## src/rtl/intersection_pkg.sv

```systemverilog
// Shared state enumeration and lamp codes for the intersection controller.
// The WALK state only exists when PED_WALK_EN is defined.
package intersection_pkg;

   typedef enum logic [2:0] {
      NS_GREEN  = 3'd0,
      NS_YELLOW = 3'd1,
      ALLRED_1  = 3'd2,
      EW_GREEN  = 3'd3,
      EW_YELLOW = 3'd4,
      ALLRED_2  = 3'd5
`ifdef PED_WALK_EN
      , WALK    = 3'd6
`endif
   } state_t;

   localparam logic [1:0] GREEN  = 2'd0;
   localparam logic [1:0] YELLOW = 2'd1;
   localparam logic [1:0] RED    = 2'd2;

   function automatic logic [1:0] ns_lamp(input state_t s);
      case (s)
         NS_GREEN:  ns_lamp = GREEN;
         NS_YELLOW: ns_lamp = YELLOW;
         default:   ns_lamp = RED;
      endcase
   endfunction

   function automatic logic [1:0] ew_lamp(input state_t s);
      case (s)
         EW_GREEN:  ew_lamp = GREEN;
         EW_YELLOW: ew_lamp = YELLOW;
         default:   ew_lamp = RED;
      endcase
   endfunction

endpackage

```

## src/rtl/phase_timer.sv

```systemverilog
// Per-phase countdown: loads a duration, steps down on tick, flags the final tick.
module phase_timer (
   input  logic       clock,
   input  logic       load,
   input  logic [3:0] load_value,
   input  logic       tick,
   output logic [3:0] count,
   output logic       last
);

   always_ff @(posedge clock) begin
      if (load) begin
         count <= load_value;
      end else if (tick && (count > 4'd1)) begin
         count <= count - 4'd1;
      end
   end

   // Count never shows 0: the phase ends on the tick seen at count 1.
   assign last = tick && (count == 4'd1);

endmodule

```

## src/rtl/intersection_ctrl.sv

```systemverilog
// Two-way traffic light controller with optional pedestrian walk phase.
// Define PED_WALK_EN to build the WALK state, request latch and ped_ack.
module intersection_ctrl
   import intersection_pkg::*;
#(
   parameter int unsigned GREEN_T  = 15,
   parameter int unsigned YELLOW_T = 5,
   parameter int unsigned ALLRED_T = 2,
   parameter int unsigned WALK_T   = 10
) (
   input  logic       clock,
   input  logic       reset,
   input  logic       tick,
   input  logic       ped_req,
   output logic       ped_ack,
   output logic [1:0] ns_light,
   output logic [1:0] ew_light,
   output logic       walk,
   output logic [3:0] count,
   output logic [2:0] phase
);

   state_t     state;
   state_t     next_state;
   logic       last;
   logic       load;
   logic [3:0] load_value;

`ifdef PED_WALK_EN
   logic       pending;
   logic       enter_walk;
`endif

   function automatic logic [3:0] duration(input state_t s);
      case (s)
         NS_GREEN, EW_GREEN:   duration = 4'(GREEN_T);
         NS_YELLOW, EW_YELLOW: duration = 4'(YELLOW_T);
`ifdef PED_WALK_EN
         WALK:                 duration = 4'(WALK_T);
`endif
         default:              duration = 4'(ALLRED_T);
      endcase
   endfunction

   always_comb begin
      next_state = NS_GREEN;
      case (state)
         NS_GREEN:  next_state = NS_YELLOW;
         NS_YELLOW: next_state = ALLRED_1;
         ALLRED_1:  next_state = EW_GREEN;
         EW_GREEN:  next_state = EW_YELLOW;
         EW_YELLOW: next_state = ALLRED_2;
`ifdef PED_WALK_EN
         ALLRED_2:  next_state = pending ? WALK : NS_GREEN;
`endif
         default:   next_state = NS_GREEN;
      endcase
   end

   // The timer reloads on the same edge the state changes, so count shows D..1.
   assign load       = reset | last;
   assign load_value = reset ? 4'(GREEN_T) : duration(next_state);

   phase_timer u_timer (
      .clock      (clock),
      .load       (load),
      .load_value (load_value),
      .tick       (tick),
      .count      (count),
      .last       (last)
   );

`ifdef PED_WALK_EN
   assign enter_walk = last && (state == ALLRED_2) && pending;
`endif

   always_ff @(posedge clock) begin
      if (reset) begin
         state    <= NS_GREEN;
         ns_light <= GREEN;
         ew_light <= RED;
`ifdef PED_WALK_EN
         walk     <= 1'b0;
         pending  <= 1'b0;
         ped_ack  <= 1'b0;
`endif
      end else begin
         if (last) begin
            state    <= next_state;
            ns_light <= ns_lamp(next_state);
            ew_light <= ew_lamp(next_state);
`ifdef PED_WALK_EN
            walk     <= (next_state == WALK);
`endif
         end
`ifdef PED_WALK_EN
         // A request arriving as the walk starts is kept for the next cycle.
         if (enter_walk) begin
            pending <= ped_req;
            ped_ack <= ped_req;
         end else if (ped_req && !pending) begin
            pending <= 1'b1;
            ped_ack <= 1'b1;
         end else begin
            ped_ack <= 1'b0;
         end
`endif
      end
   end

`ifndef PED_WALK_EN
   logic [4:0] unused_bits;
   assign unused_bits = {ped_req, 4'(WALK_T)};
   assign walk        = 1'b0;
   assign ped_ack     = 1'b0;
`endif

   assign phase = state;

endmodule

```

## config.mk

```make
export PLATFORM = asap7
export DESIGN_NAME = intersection_ctrl
export DESIGN_NICKNAME = d
export VERILOG_FILES = /design/src/rtl/intersection_pkg.sv /design/src/rtl/phase_timer.sv /design/src/rtl/intersection_ctrl.sv
export SDC_FILE = /design/constraint.sdc
export NUM_CORES = 1
export LEC_CHECK = 0
export ABC_CLOCK_PERIOD_IN_PS = 210
export CORE_UTILIZATION = 50
export CORNER = BC
export DETAILED_ROUTE_END_ITERATION = 16
export DONT_BUFFER_PORTS = 1
export PLACE_DENSITY = 0.7
export SETUP_SLACK_MARGIN = 40.0
export SYNTH_ARGS = -nofsm -noshare
export SYNTH_HDL_FRONTEND = slang
export SYNTH_HIERARCHICAL = 1
export SYNTH_MINIMUM_KEEP_SIZE = 0
export SYNTH_SLANG_ARGS = --single-unit
export TNS_END_PERCENT = 5
```

## constraint.sdc

```tcl
# times in ps, capacitances in fF
create_clock -name clock -period 210 [get_ports clock]
set_clock_uncertainty 10 [all_clocks]
set_input_delay 52.5 -clock clock [delete_from_list [all_inputs] [get_ports clock]]
set_output_delay 52.5 -clock clock [all_outputs]
set_load 0.5 [all_outputs]
```

# Yosys cells after proc, flatten, opt, wreduce, memory -nomap -nowiden
# Index checks and enable logic that the tools add are counted.
[totals] register_bits=11 inputBits=4 output_inout_bits=13 word_cells=29
[classes] add_sub_neg=1 n_lt_le_gt_ge=1 n_eq_ne=8 muxes=7 bitwise=1 n_reduce_logical=7
[op_table] op="one-hot mux 3 bit (5 select lines)" count=1
[op_table] op="two-way mux 4 bit" count=3
[op_table] op="equality test 3 x 2 -> 1 bit (second input constant)" count=3
[op_table] op="one-hot mux 2 bit (2 select lines)" count=2
[op_table] op="one-hot mux 4 bit (2 select lines)" count=1
[op_table] op="equality test 3 x 1 -> 1 bit (second input constant)" count=2
[op_table] op="equality test 3 bit (second input constant)" count=2
[op_table] op="zero test 3 bit" count=2
[op_table] op="equality test 4 x 1 -> 1 bit (second input constant)" count=1
[op_table] op="> comparator 4 x 1 -> 1 bit (second input constant)" count=1
[op_table] op="OR reduction 2 bit" count=2
[op_table] op="subtractor 4 x 1 -> 4 bit (second input constant)" count=1
[op_table] op="logical AND 1 bit" count=2
[op_table] op="nonzero test 2 bit" count=1
[op_table] op="bitwise OR 1 bit" count=1

# Depth between registers and ports, before layout
# Gate-level depths: netlist of the first run.
[depth] word_depth=7 depth_mapped=8 mapped_depth_nobuf=6

# By module
# Netlist of the first run, hierarchy kept.
[modules_own_cells] module="intersection_ctrl" instances=1 cells_each=53 area_each_um2=6.167 seq_area_each_um2=2.041
[modules_own_cells] module="phase_timer" instances=1 cells_each=29 area_each_um2=3.762 seq_area_each_um2=1.166

# Worst setup path before layout of the first run
# Ideal clock, no wire load.
[synth_path] path_type="register to register" from="reg u_timer.count[2]" to="reg u_timer.count[1]" setup_time_ps=7.0 arrival_time_ps=191.9 required_time_ps=193.0 setup_slack_ps=1.1 path_stages_with_launch=8 path_buffers=1 period_less_slack_ps=208.9 cell_sequence="DFFHQNx1 -> AND3x1 -> AND3x1 -> BUFx3 -> OR2x2 -> INVx1 -> OA211x2 -> AO21x2"
[synth_between] elab_chain_len=4 word_cells_on_any_way=7 cone_classes="order compare (1); eq/ne (1); mux (1); bitwise (1); reduce/logical (3)"
[synth_rtl] element="start: declaration" line="phase_timer.sv:7" rtl="output logic [3:0] count,"
[synth_rtl] element="start signal: assignment" line="phase_timer.sv:13" rtl="count <= load_value;"
[synth_rtl] element="start signal: assignment" line="phase_timer.sv:15" rtl="count <= count - 4'd1;"
[synth_rtl] element="equality test 4 x 1 -> 1 bit (*)" line="phase_timer.sv:20" rtl="assign last = tick && (count == 4'd1);"
[synth_rtl] element="logical AND 1 bit (*)" line="phase_timer.sv:20"
[synth_rtl] element="net last" line="intersection_ctrl.sv:25" rtl="logic last;"
[synth_rtl] element="bitwise OR 1 bit (*)" line="intersection_ctrl.sv:61" rtl="assign load = reset | last;"
[synth_rtl] element="net load" line="intersection_ctrl.sv:26" rtl="logic load;"
[synth_rtl] element="two-way mux 4 bit or nonzero test 2 bit (tied branches)"
# The timed path passes the listed nets; every way through them passes the cells marked *.
# A chain may end at the register's enable or synchronous reset.

# Worst setup path in the final report of the first run
# Same ends and word-level chain as after synthesis.

==> results.cfg, run 1 <==
[routing]
drc = 0
drt_iter0_markers = 0
vias = 691
wl_um = 157
via_per_inst = 5.71
ant_nets = 0
wire_per_inst_um = 1.30
first_pass_iters = 1

[sta]
tightest_slew_ps = 50.4
slew_headroom = 0.842
fin_crit_sh = 0.805
hold_viol_final = 0
fmax_mhz = 5910
fin_hold_ws_ps = 5.08
min_period_ps = 169
drv_slew = 0
setup_violations = 0
finalSetupTns_ps = 0
rsz0062_at_grt = true

[critical_path]
critPathArrivalTime_ps = 186
worstPathMaxFanout = 4
end_kind = flip-flop
path_cells = AND3x1 -> AND3x2 -> OR2x6 -> INVx5 -> OA211x2 -> AO21x2
critPathSlowestCell = DFFHQNx2
required_ps = 227
critPathMaxStageDelay_ps = 42
critical_path_class = flip-flop to flip-flop
worst_setup_path_start_kind = flip-flop

[power_and_ir_drop]
ir_worst_vdd_uv = 4130
p_leak_nw = 7.56
power.density_nw_per_um2 = 14400

[global_route]
grt_max_degree = 10
grt-ovfl-total = 0
grt_usage = 0.0494
grt_pass1_wl_um = 266
first_global_vias = 634

[yosys]
seq_area_frac_synth = 0.323
synthCells = 82
ys.flop_type = DFFHQNx1
ys_async_sr_fraction = 0
syn_area_per_cell_um2 = 0.121
synth_area_um2 = 9.93
synth_seq_cells = 11
yosys.cell_types.count = 29
yosys_warnings = 33

[outcome]
status = finished clean

[clock_tree]
cts_tree = done
insertion_delay_ps = 29
clk_pin_slew_worst_paths_ps = 15
cts_root_buf = BUFx2
cts_max_level = 1
cts.path.max_buffers = 2
cts_buffers = 3
cts_num_sinks = 11

[die]
dieWidth_um = 6.46
coreArea_um2 = 19.1
start_util = 0.519
die-height_um = 6.46
rows = 16
ios = 17
dieArea_um2 = 41.7

[placed_design]
detailed_place_hpwl_um = 119
place.gp.congestion = 0.465
portBuffers = 0

[final_layout]
drive_gt1_frac = 0.449
final_common_cell = INVx1
final_cell_mix = INVx1 (11), DFFHQNx1 (8), BUFx3 (8)
nets = 94
regArea_um2 = 3.25
diodes = 0
multi_input_area_um2 = 5.26
area_delta_synth_final_pct = 16.7
fillers = 116

[flow_run]
drv_cap = 0

[min_path]
hold_class = input pin to flip-flop
[layout make-up]
class,instances,share of cell area
tie cells,2,0.00755
repair buffers,10,0.0855
flip-flops and latches,11,0.281
clock buffers,4,0.0252
multi-input cells,47,0.454
inverters,15,0.0667
well taps,32,0.0805
[Yosys cell counts (3+ instances only)]
cell type	instances	area [um^2]
DFFHQNx1	11	3.21
INVx1	12	0.525
BUFx6f	3	0.437
AO21x1	5	0.437
AOI21x1	3	0.350
BUFx2	4	0.292
OR2x2	3	0.262
OR3x1	5	0.437
NAND2x1	3	0.262
NOR2x1	3	0.262
INVx2	3	0.175
OA21x2	3	0.306
OA211x2	3	0.350
AND3x1	6	0.525
[worst max-delay path: cells and delay by family, from the launching register on]
family          cells  cell delay, ps
buf+inv             1               5
simple gates        3              65
compound gates      2              42
flops               1              42
[flip-flops by register name, indices dropped and copies added (netlist names)]
| signal | count |
|---|---|
| ew_light | 2 |
| ns_light | 2 |
| u_timer/count | 4 |
| phase | 3 |
[cell families after synthesis]
family                 after synthesis  synth area share
AO/OA/AOI/OAI                       18             0.213
XOR/XNOR                             2            0.0323
buffers and inverters               23             0.153
flip-flops                          11             0.323
other                                1           0.00441
AND/OR/NAND/NOR                     27             0.275
[worst paths after layout]
| path | startpoint | end | slack, ps | cells after the start |
|---|---|---|---|---|
| worst min register to register | ew_light[1] | ew_light[1] | 36 | 2 |
| worst max-delay path | u_timer/count[2] | u_timer/count[1] | 41 | 6 |
| worst min-delay path | reset | phase[2] | 5 | 1 |
| worst max register to register | u_timer/count[2] | u_timer/count[1] | 41 | 6 |
[timing repair]
action / in CTS / in global routing
setup endpoints to repair: 7 / 8
hold buffers: 0 / 0
setup buffers: 5 / 1
pin swaps: 5 / 2
resized for setup: 6 / 2
[metrics by stage]
stage | total power, mW | util | area, um^2 | setup WS [ps] | std cells
after floorplan | 0.114 | - | 10.2 | 18.1 | 83
after global placement | 0.115 | 0.553 | 10.6 | 22.6 | 111
after detailed placement | 0.115 | 0.553 | 10.6 | 20.7 | 111
after CTS | 0.168 | 0.599 | 11.5 | 39.4 | 120
after global routing | 0.172 | 0.606 | 11.6 | 37.4 | 121
final | 0.167 | 0.606 | 11.6 | 40.9 | 121
[routing by layer]
| layer | part of all wire | wire (um) | global-route usage | vias up |
|---|---|---|---|---|
| M2 | 0.39 | 62 | 0.0963 | 359 |
| M1 | - | - | - | 274 |
| M6 | 0 | 0 | 0 | 0 |
| M7 | 0 | 0 | 0 | - |
| M3 | 0.45 | 71 | 0.0980 | 43 |
| M4 | 0.096 | 15 | 0.0310 | 15 |
| M5 | 0.051 | 8 | 0.0174 | 0 |
[report_power, final]
part | switching (mW) | internal [mW] | total (mW) | leakage, nW
Combinational | 0.0138 | 0.0159 | 0.0297 | 5.60
Sequential | 0.00230 | 0.0837 | 0.0860 | 1.79
Clock | 0.0265 | 0.0253 | 0.0517 | 0.174
Total | 0.0426 | 0.125 | 0.167 | 7.56
No activity file was read; power rests on OpenSTA's default activity.
==> run 2, diff against run 1 <==
- ABC_CLOCK_PERIOD_IN_PS: 210 -> 150
- clock period: 210 -> 150 ps (I/O delays scaled with it)
==> run 2 against run 1 <==
Effect of this change:
- the run now ends with setup timing unresolved
- highest routed layer unchanged
- worst setup slack worse by 61 ps
- global-route usage up 0.42 points
- utilization up 4.3 points
- die area unchanged
- largest power group unchanged
==> results.cfg, run 2 (synthesis gave the netlist of run 1 again) <==
[flow_run]
drv_cap = 0

[placed_design]
preCtsSetupSlack_ps = -26.5
post-place-cells = 121
detailed_place_hpwl_um = 126
place.gp.congestion = 0.470
portBuffers = 0

[clock_tree]
cts_num_sinks = 11
clk_pin_slew_worst_paths_ps = 16
cts_buffers = 3
cts.path.max_buffers = 2
cts_tree = done
insertion_delay_ps = 30
cts_max_level = 1
cts_root_buf = BUFx2

[power_and_ir_drop]
p_leak_nw = 8.61
p_sw_frac = 0.263
power.density_nw_per_um2 = 19300
switching_power_uw = 63.1
total_power_uw = 240
p_seq_frac = 0.499
clkPwrFrac = 0.310
ir_worst_vdd_uv = 5500
internal-power_uw = 176
combPwrFrac = 0.191

[routing]
drc = 0
m2_length_um = 64
vias = 677
dr_wl_m3_um = 79
ant_nets = 0
wire_per_inst_um = 1.30
dr_wl_m4_um = 13
drt_iter0_markers = 31
wl_um = 165
first_pass_iters = 3
via_per_inst = 5.33

[sta]
rsz0062_at_grt = true
tightest_slew_ps = 50.3
fin_crit_sh = 1.14
fmax_mhz = 5870
finalSetupTns_ps = -159
min_period_ps = 170
setup_violations = 12
worst_slack_ps = -20.4
slew_headroom = 0.843
hold_viol_final = 0
drv_slew = 0
fin_hold_ws_ps = 4.70

[critical_path]
worstPathMaxFanout = 5
required_ps = 168
critical_path_class = flip-flop to flip-flop
end_kind = flip-flop
worst_setup_path_start_kind = flip-flop
critPathArrivalTime_ps = 188

[final_layout]
final_cell_mix = BUFx3 (12), INVx1 (10), DFFHQNx1 (10)
drive_gt1_frac = 0.495
area_delta_synth_final_pct = 25.1
largest_reg_flops = 4
final_cells = 127
final_common_cell = BUFx3
nets = 100
regMostFlops = u_timer/count
diodes = 0

[global_route]
grt_usage = 0.0537
grt_pass1_wl_um = 282
grt_max_degree = 9
grt-ovfl-total = 0
first_global_vias = 688

[die]
rows = 16
ios = 17
coreArea_um2 = 19.1
dieWidth_um = 6.46
dieArea_um2 = 41.7
start_util = 0.519
die-height_um = 6.46

[outcome]
violations = setup timing
status = finished with violations

[min_path]
hold_class = input pin to flip-flop
run 2: worst max-delay path, stage by stage, from the launching register on:
cell and delay (ps):
DFFHQNx2 42, AND3x1 21, AND3x2 25, OR2x6 19
INVx5 6, OA211x2 25, AO21x2 18
run 2: final timing paths:
path | start | to | slack [ps] | cells past startpoint
setup / recovery | u_timer/count[2] | u_timer/count[1] | -20 | 6
hold / removal | reset | phase[2] | 5 | 2
setup reg to reg | u_timer/count[2] | u_timer/count[1] | -20 | 6
hold reg to reg | ew_light[1] | ew_light[1] | 37 | 2
run 2: cell type report:
type,count,area [um^2]
tap,32,0.933
multi-input combinational,47,5.50
tie,2,0.0875
timing repair buffer,16,1.56
sequential,11,3.22
inverter,15,0.831
clock buffer,4,0.292
fill,104,6.71
run 2: routing by layer:
layer	track usage	up-vias	part of all wire
M6	0	0	0
M2	0.110	353	0.39
M7	0	-	0
M4	0.0370	12	0.079
M5	0.0154	0	0.048
M3	0.102	26	0.48
M1	-	286	-
run 2: power groups by stage:
stage	sequential (mW)	clock [mW]	combinational, mW
6_report	0.120	0.0743	0.0457
2_1_floorplan	0.126	0	0.0343
5_1_grt	0.120	0.0788	0.0481
4_1_cts	0.119	0.0758	0.0458
3_5_place_dp	0.123	0	0.0433
3_3_place_gp	0.123	0	0.0426
run 2: metrics by stage:
stage          utilization  cell area (um^2)
6_report             0.649              12.4
5_1_grt              0.649              12.4
4_1_cts              0.637              12.2
3_5_place_dp         0.602              11.5
3_3_place_gp         0.602              11.5
2_1_floorplan            -              10.2
run 2: timing repair:
action                                 CTS  global route
setup buffers                            1             0
setup endpoints to repair               22            22
endpoints found under the hold margin    3             0
gates resized for setup                  8             2
hold buffers                             1             0
pin swaps                                8             1
==> run 3, diff against run 2 <==
- CORE_UTILIZATION: 50 -> 54
- PLACE_DENSITY: 0.7 -> 0.74
==> run 3 against run 2 <==
Effect of this change:
- combinational power rose by 2%
- first-iteration DRC count is 100% lower
- worst setup slack improved by 0.77 ps
- total power increased by 0.62%
- the flow still finishes with violations (setup timing)
- non-clock buffer count up 1
- largest power group unchanged
- sequential power about the same
- flip-flop and latch count stayed put
- utilization rose by 8.1 points
- routed wire length fell by 2.4%
==> results.cfg, run 3 (synthesis gave the netlist of run 1 again) <==
[outcome]
status = finished with violations
violations = setup timing

[die]
rows = 15
start_util = 0.582
dieArea_um2 = 39.5
die-height_um = 6.29
dieWidth_um = 6.29
coreArea_um2 = 17.1
ios = 17

[sta]
fin_crit_sh = 1.13
worst_slack_ps = -19.6
tightest_slew_ps = 29.0
min_period_ps = 170
rsz0062_at_grt = true
setup_violations = 12
fmax_mhz = 5900
hold_viol_final = 0
drv_slew = 0
slew_headroom = 0.909

[clock_tree]
cts_max_level = 1
cts_num_sinks = 11
clk_pin_slew_worst_paths_ps = 17
insertion_delay_ps = 30
cts_tree = done
cts_root_buf = BUFx2
cts_buffers = 3
cts.path.max_buffers = 2

[critical_path]
critPathMaxStageDelay_ps = 43
worst_setup_path_start_kind = flip-flop
critPathSlowestCell = DFFHQNx2
critical_path_class = flip-flop to flip-flop
critPathArrivalTime_ps = 183
path_buf_inv = 2
worstPathMaxFanout = 5
path_cells = AND3x1 -> AND3x2 -> BUFx6f -> BUFx6f -> AND3x1 -> OA211x2
cpLargestDelayFamily = simple AND/OR/NAND/NOR gates
cp.depth = 6
ff2ff_path_depth = 6
end_kind = flip-flop
required_ps = 163

[routing]
vias = 722
first_pass_iters = 1
drc = 0
wl_um = 161
wire_per_inst_um = 1.28
via_per_inst = 5.73
drt_iter0_markers = 0
ant_nets = 0

[placed_design]
preCtsSetupSlack_ps = -26.3
portBuffers = 0
detailed_place_hpwl_um = 125
place.gp.congestion = 0.485
post-place-cells = 119

[global_route]
grt_pass1_wl_um = 264
grt_max_degree = 8
grt-ovfl-total = 0
grt_usage = 0.0521
first_global_vias = 661

[final_layout]
largest_reg_flops = 4
regMostFlops = u_timer/count
area_delta_synth_final_pct = 25.6
final_common_cell = BUFx3
fillers = 87
final_util = 0.731
nets = 101
final_cell_mix = BUFx3 (11), DFFHQNx1 (10), INVx1 (9)
final_cells = 126
diodes = 0
drive_gt1_frac = 0.500

[power_and_ir_drop]
power.density_nw_per_um2 = 19300
ir_worst_vdd_uv = 4890
p_leak_nw = 8.93
total_power_uw = 241

[min_path]
hold_class = input pin to flip-flop
hold-path-cell-count = 2

[flow_run]
drv_cap = 0
==> run 3: cell type report <==
type                       count  area [um^2]  area share
multi-input combinational     47         5.38       0.432
sequential                    11         3.22       0.258
timing repair buffer          17         1.76       0.142
tap                           30        0.875      0.0702
inverter                      15        0.846      0.0678
clock buffer                   4        0.292      0.0234
tie                            2       0.0875     0.00702
==> run 3: repair_timing <==
| action | CTS | global route |
|---|---|---|
| resized for setup | 9 | 7 |
| hold endpoints to repair | 3 | 0 |
| setup buffers | 2 | 0 |
| hold buffers | 1 | 0 |
| pin swaps | 5 | 4 |
| setup endpoints to repair | 22 | 22 |
==> run 3: per-stage QoR <==
stage,TNS (ps),hold WS [ps],cell area (um^2)
after floorplan,-295,35.3,10.2
after global placement,-189,23.0,11.5
after detailed placement,-198,23.0,11.5
after CTS,-142,3.54,12.2
after global routing,-194,3.48,12.5
final,-146,3.62,12.5
==> run 3: final timing paths <==
path | to | slack, ps | startpoint
max | phase[1] | -20 | u_timer/count[2]
min | phase[2] | 4 | reset
max reg2reg | phase[1] | -20 | u_timer/count[2]
min reg2reg | ew_light[1] | 37 | ew_light[1]
==> run 3: where the power goes <==
group          leakage (nW)  internal, mW  switching [mW]
combinational          7.04        0.0252          0.0211
sequential             1.71         0.117         0.00284
clock                 0.174        0.0354          0.0399
==> run 3: per-layer routing <==
layer	routed length (um)	part of all wire	global-route usage	vias to the layer above
M4	11	0.068	0.0196	13
M6	0	0	0	0
M3	76	0.47	0.0954	36
M7	0	0	0	-
M5	8	0.050	0.0285	0
M2	64	0.40	0.112	385
M1	-	-	-	288
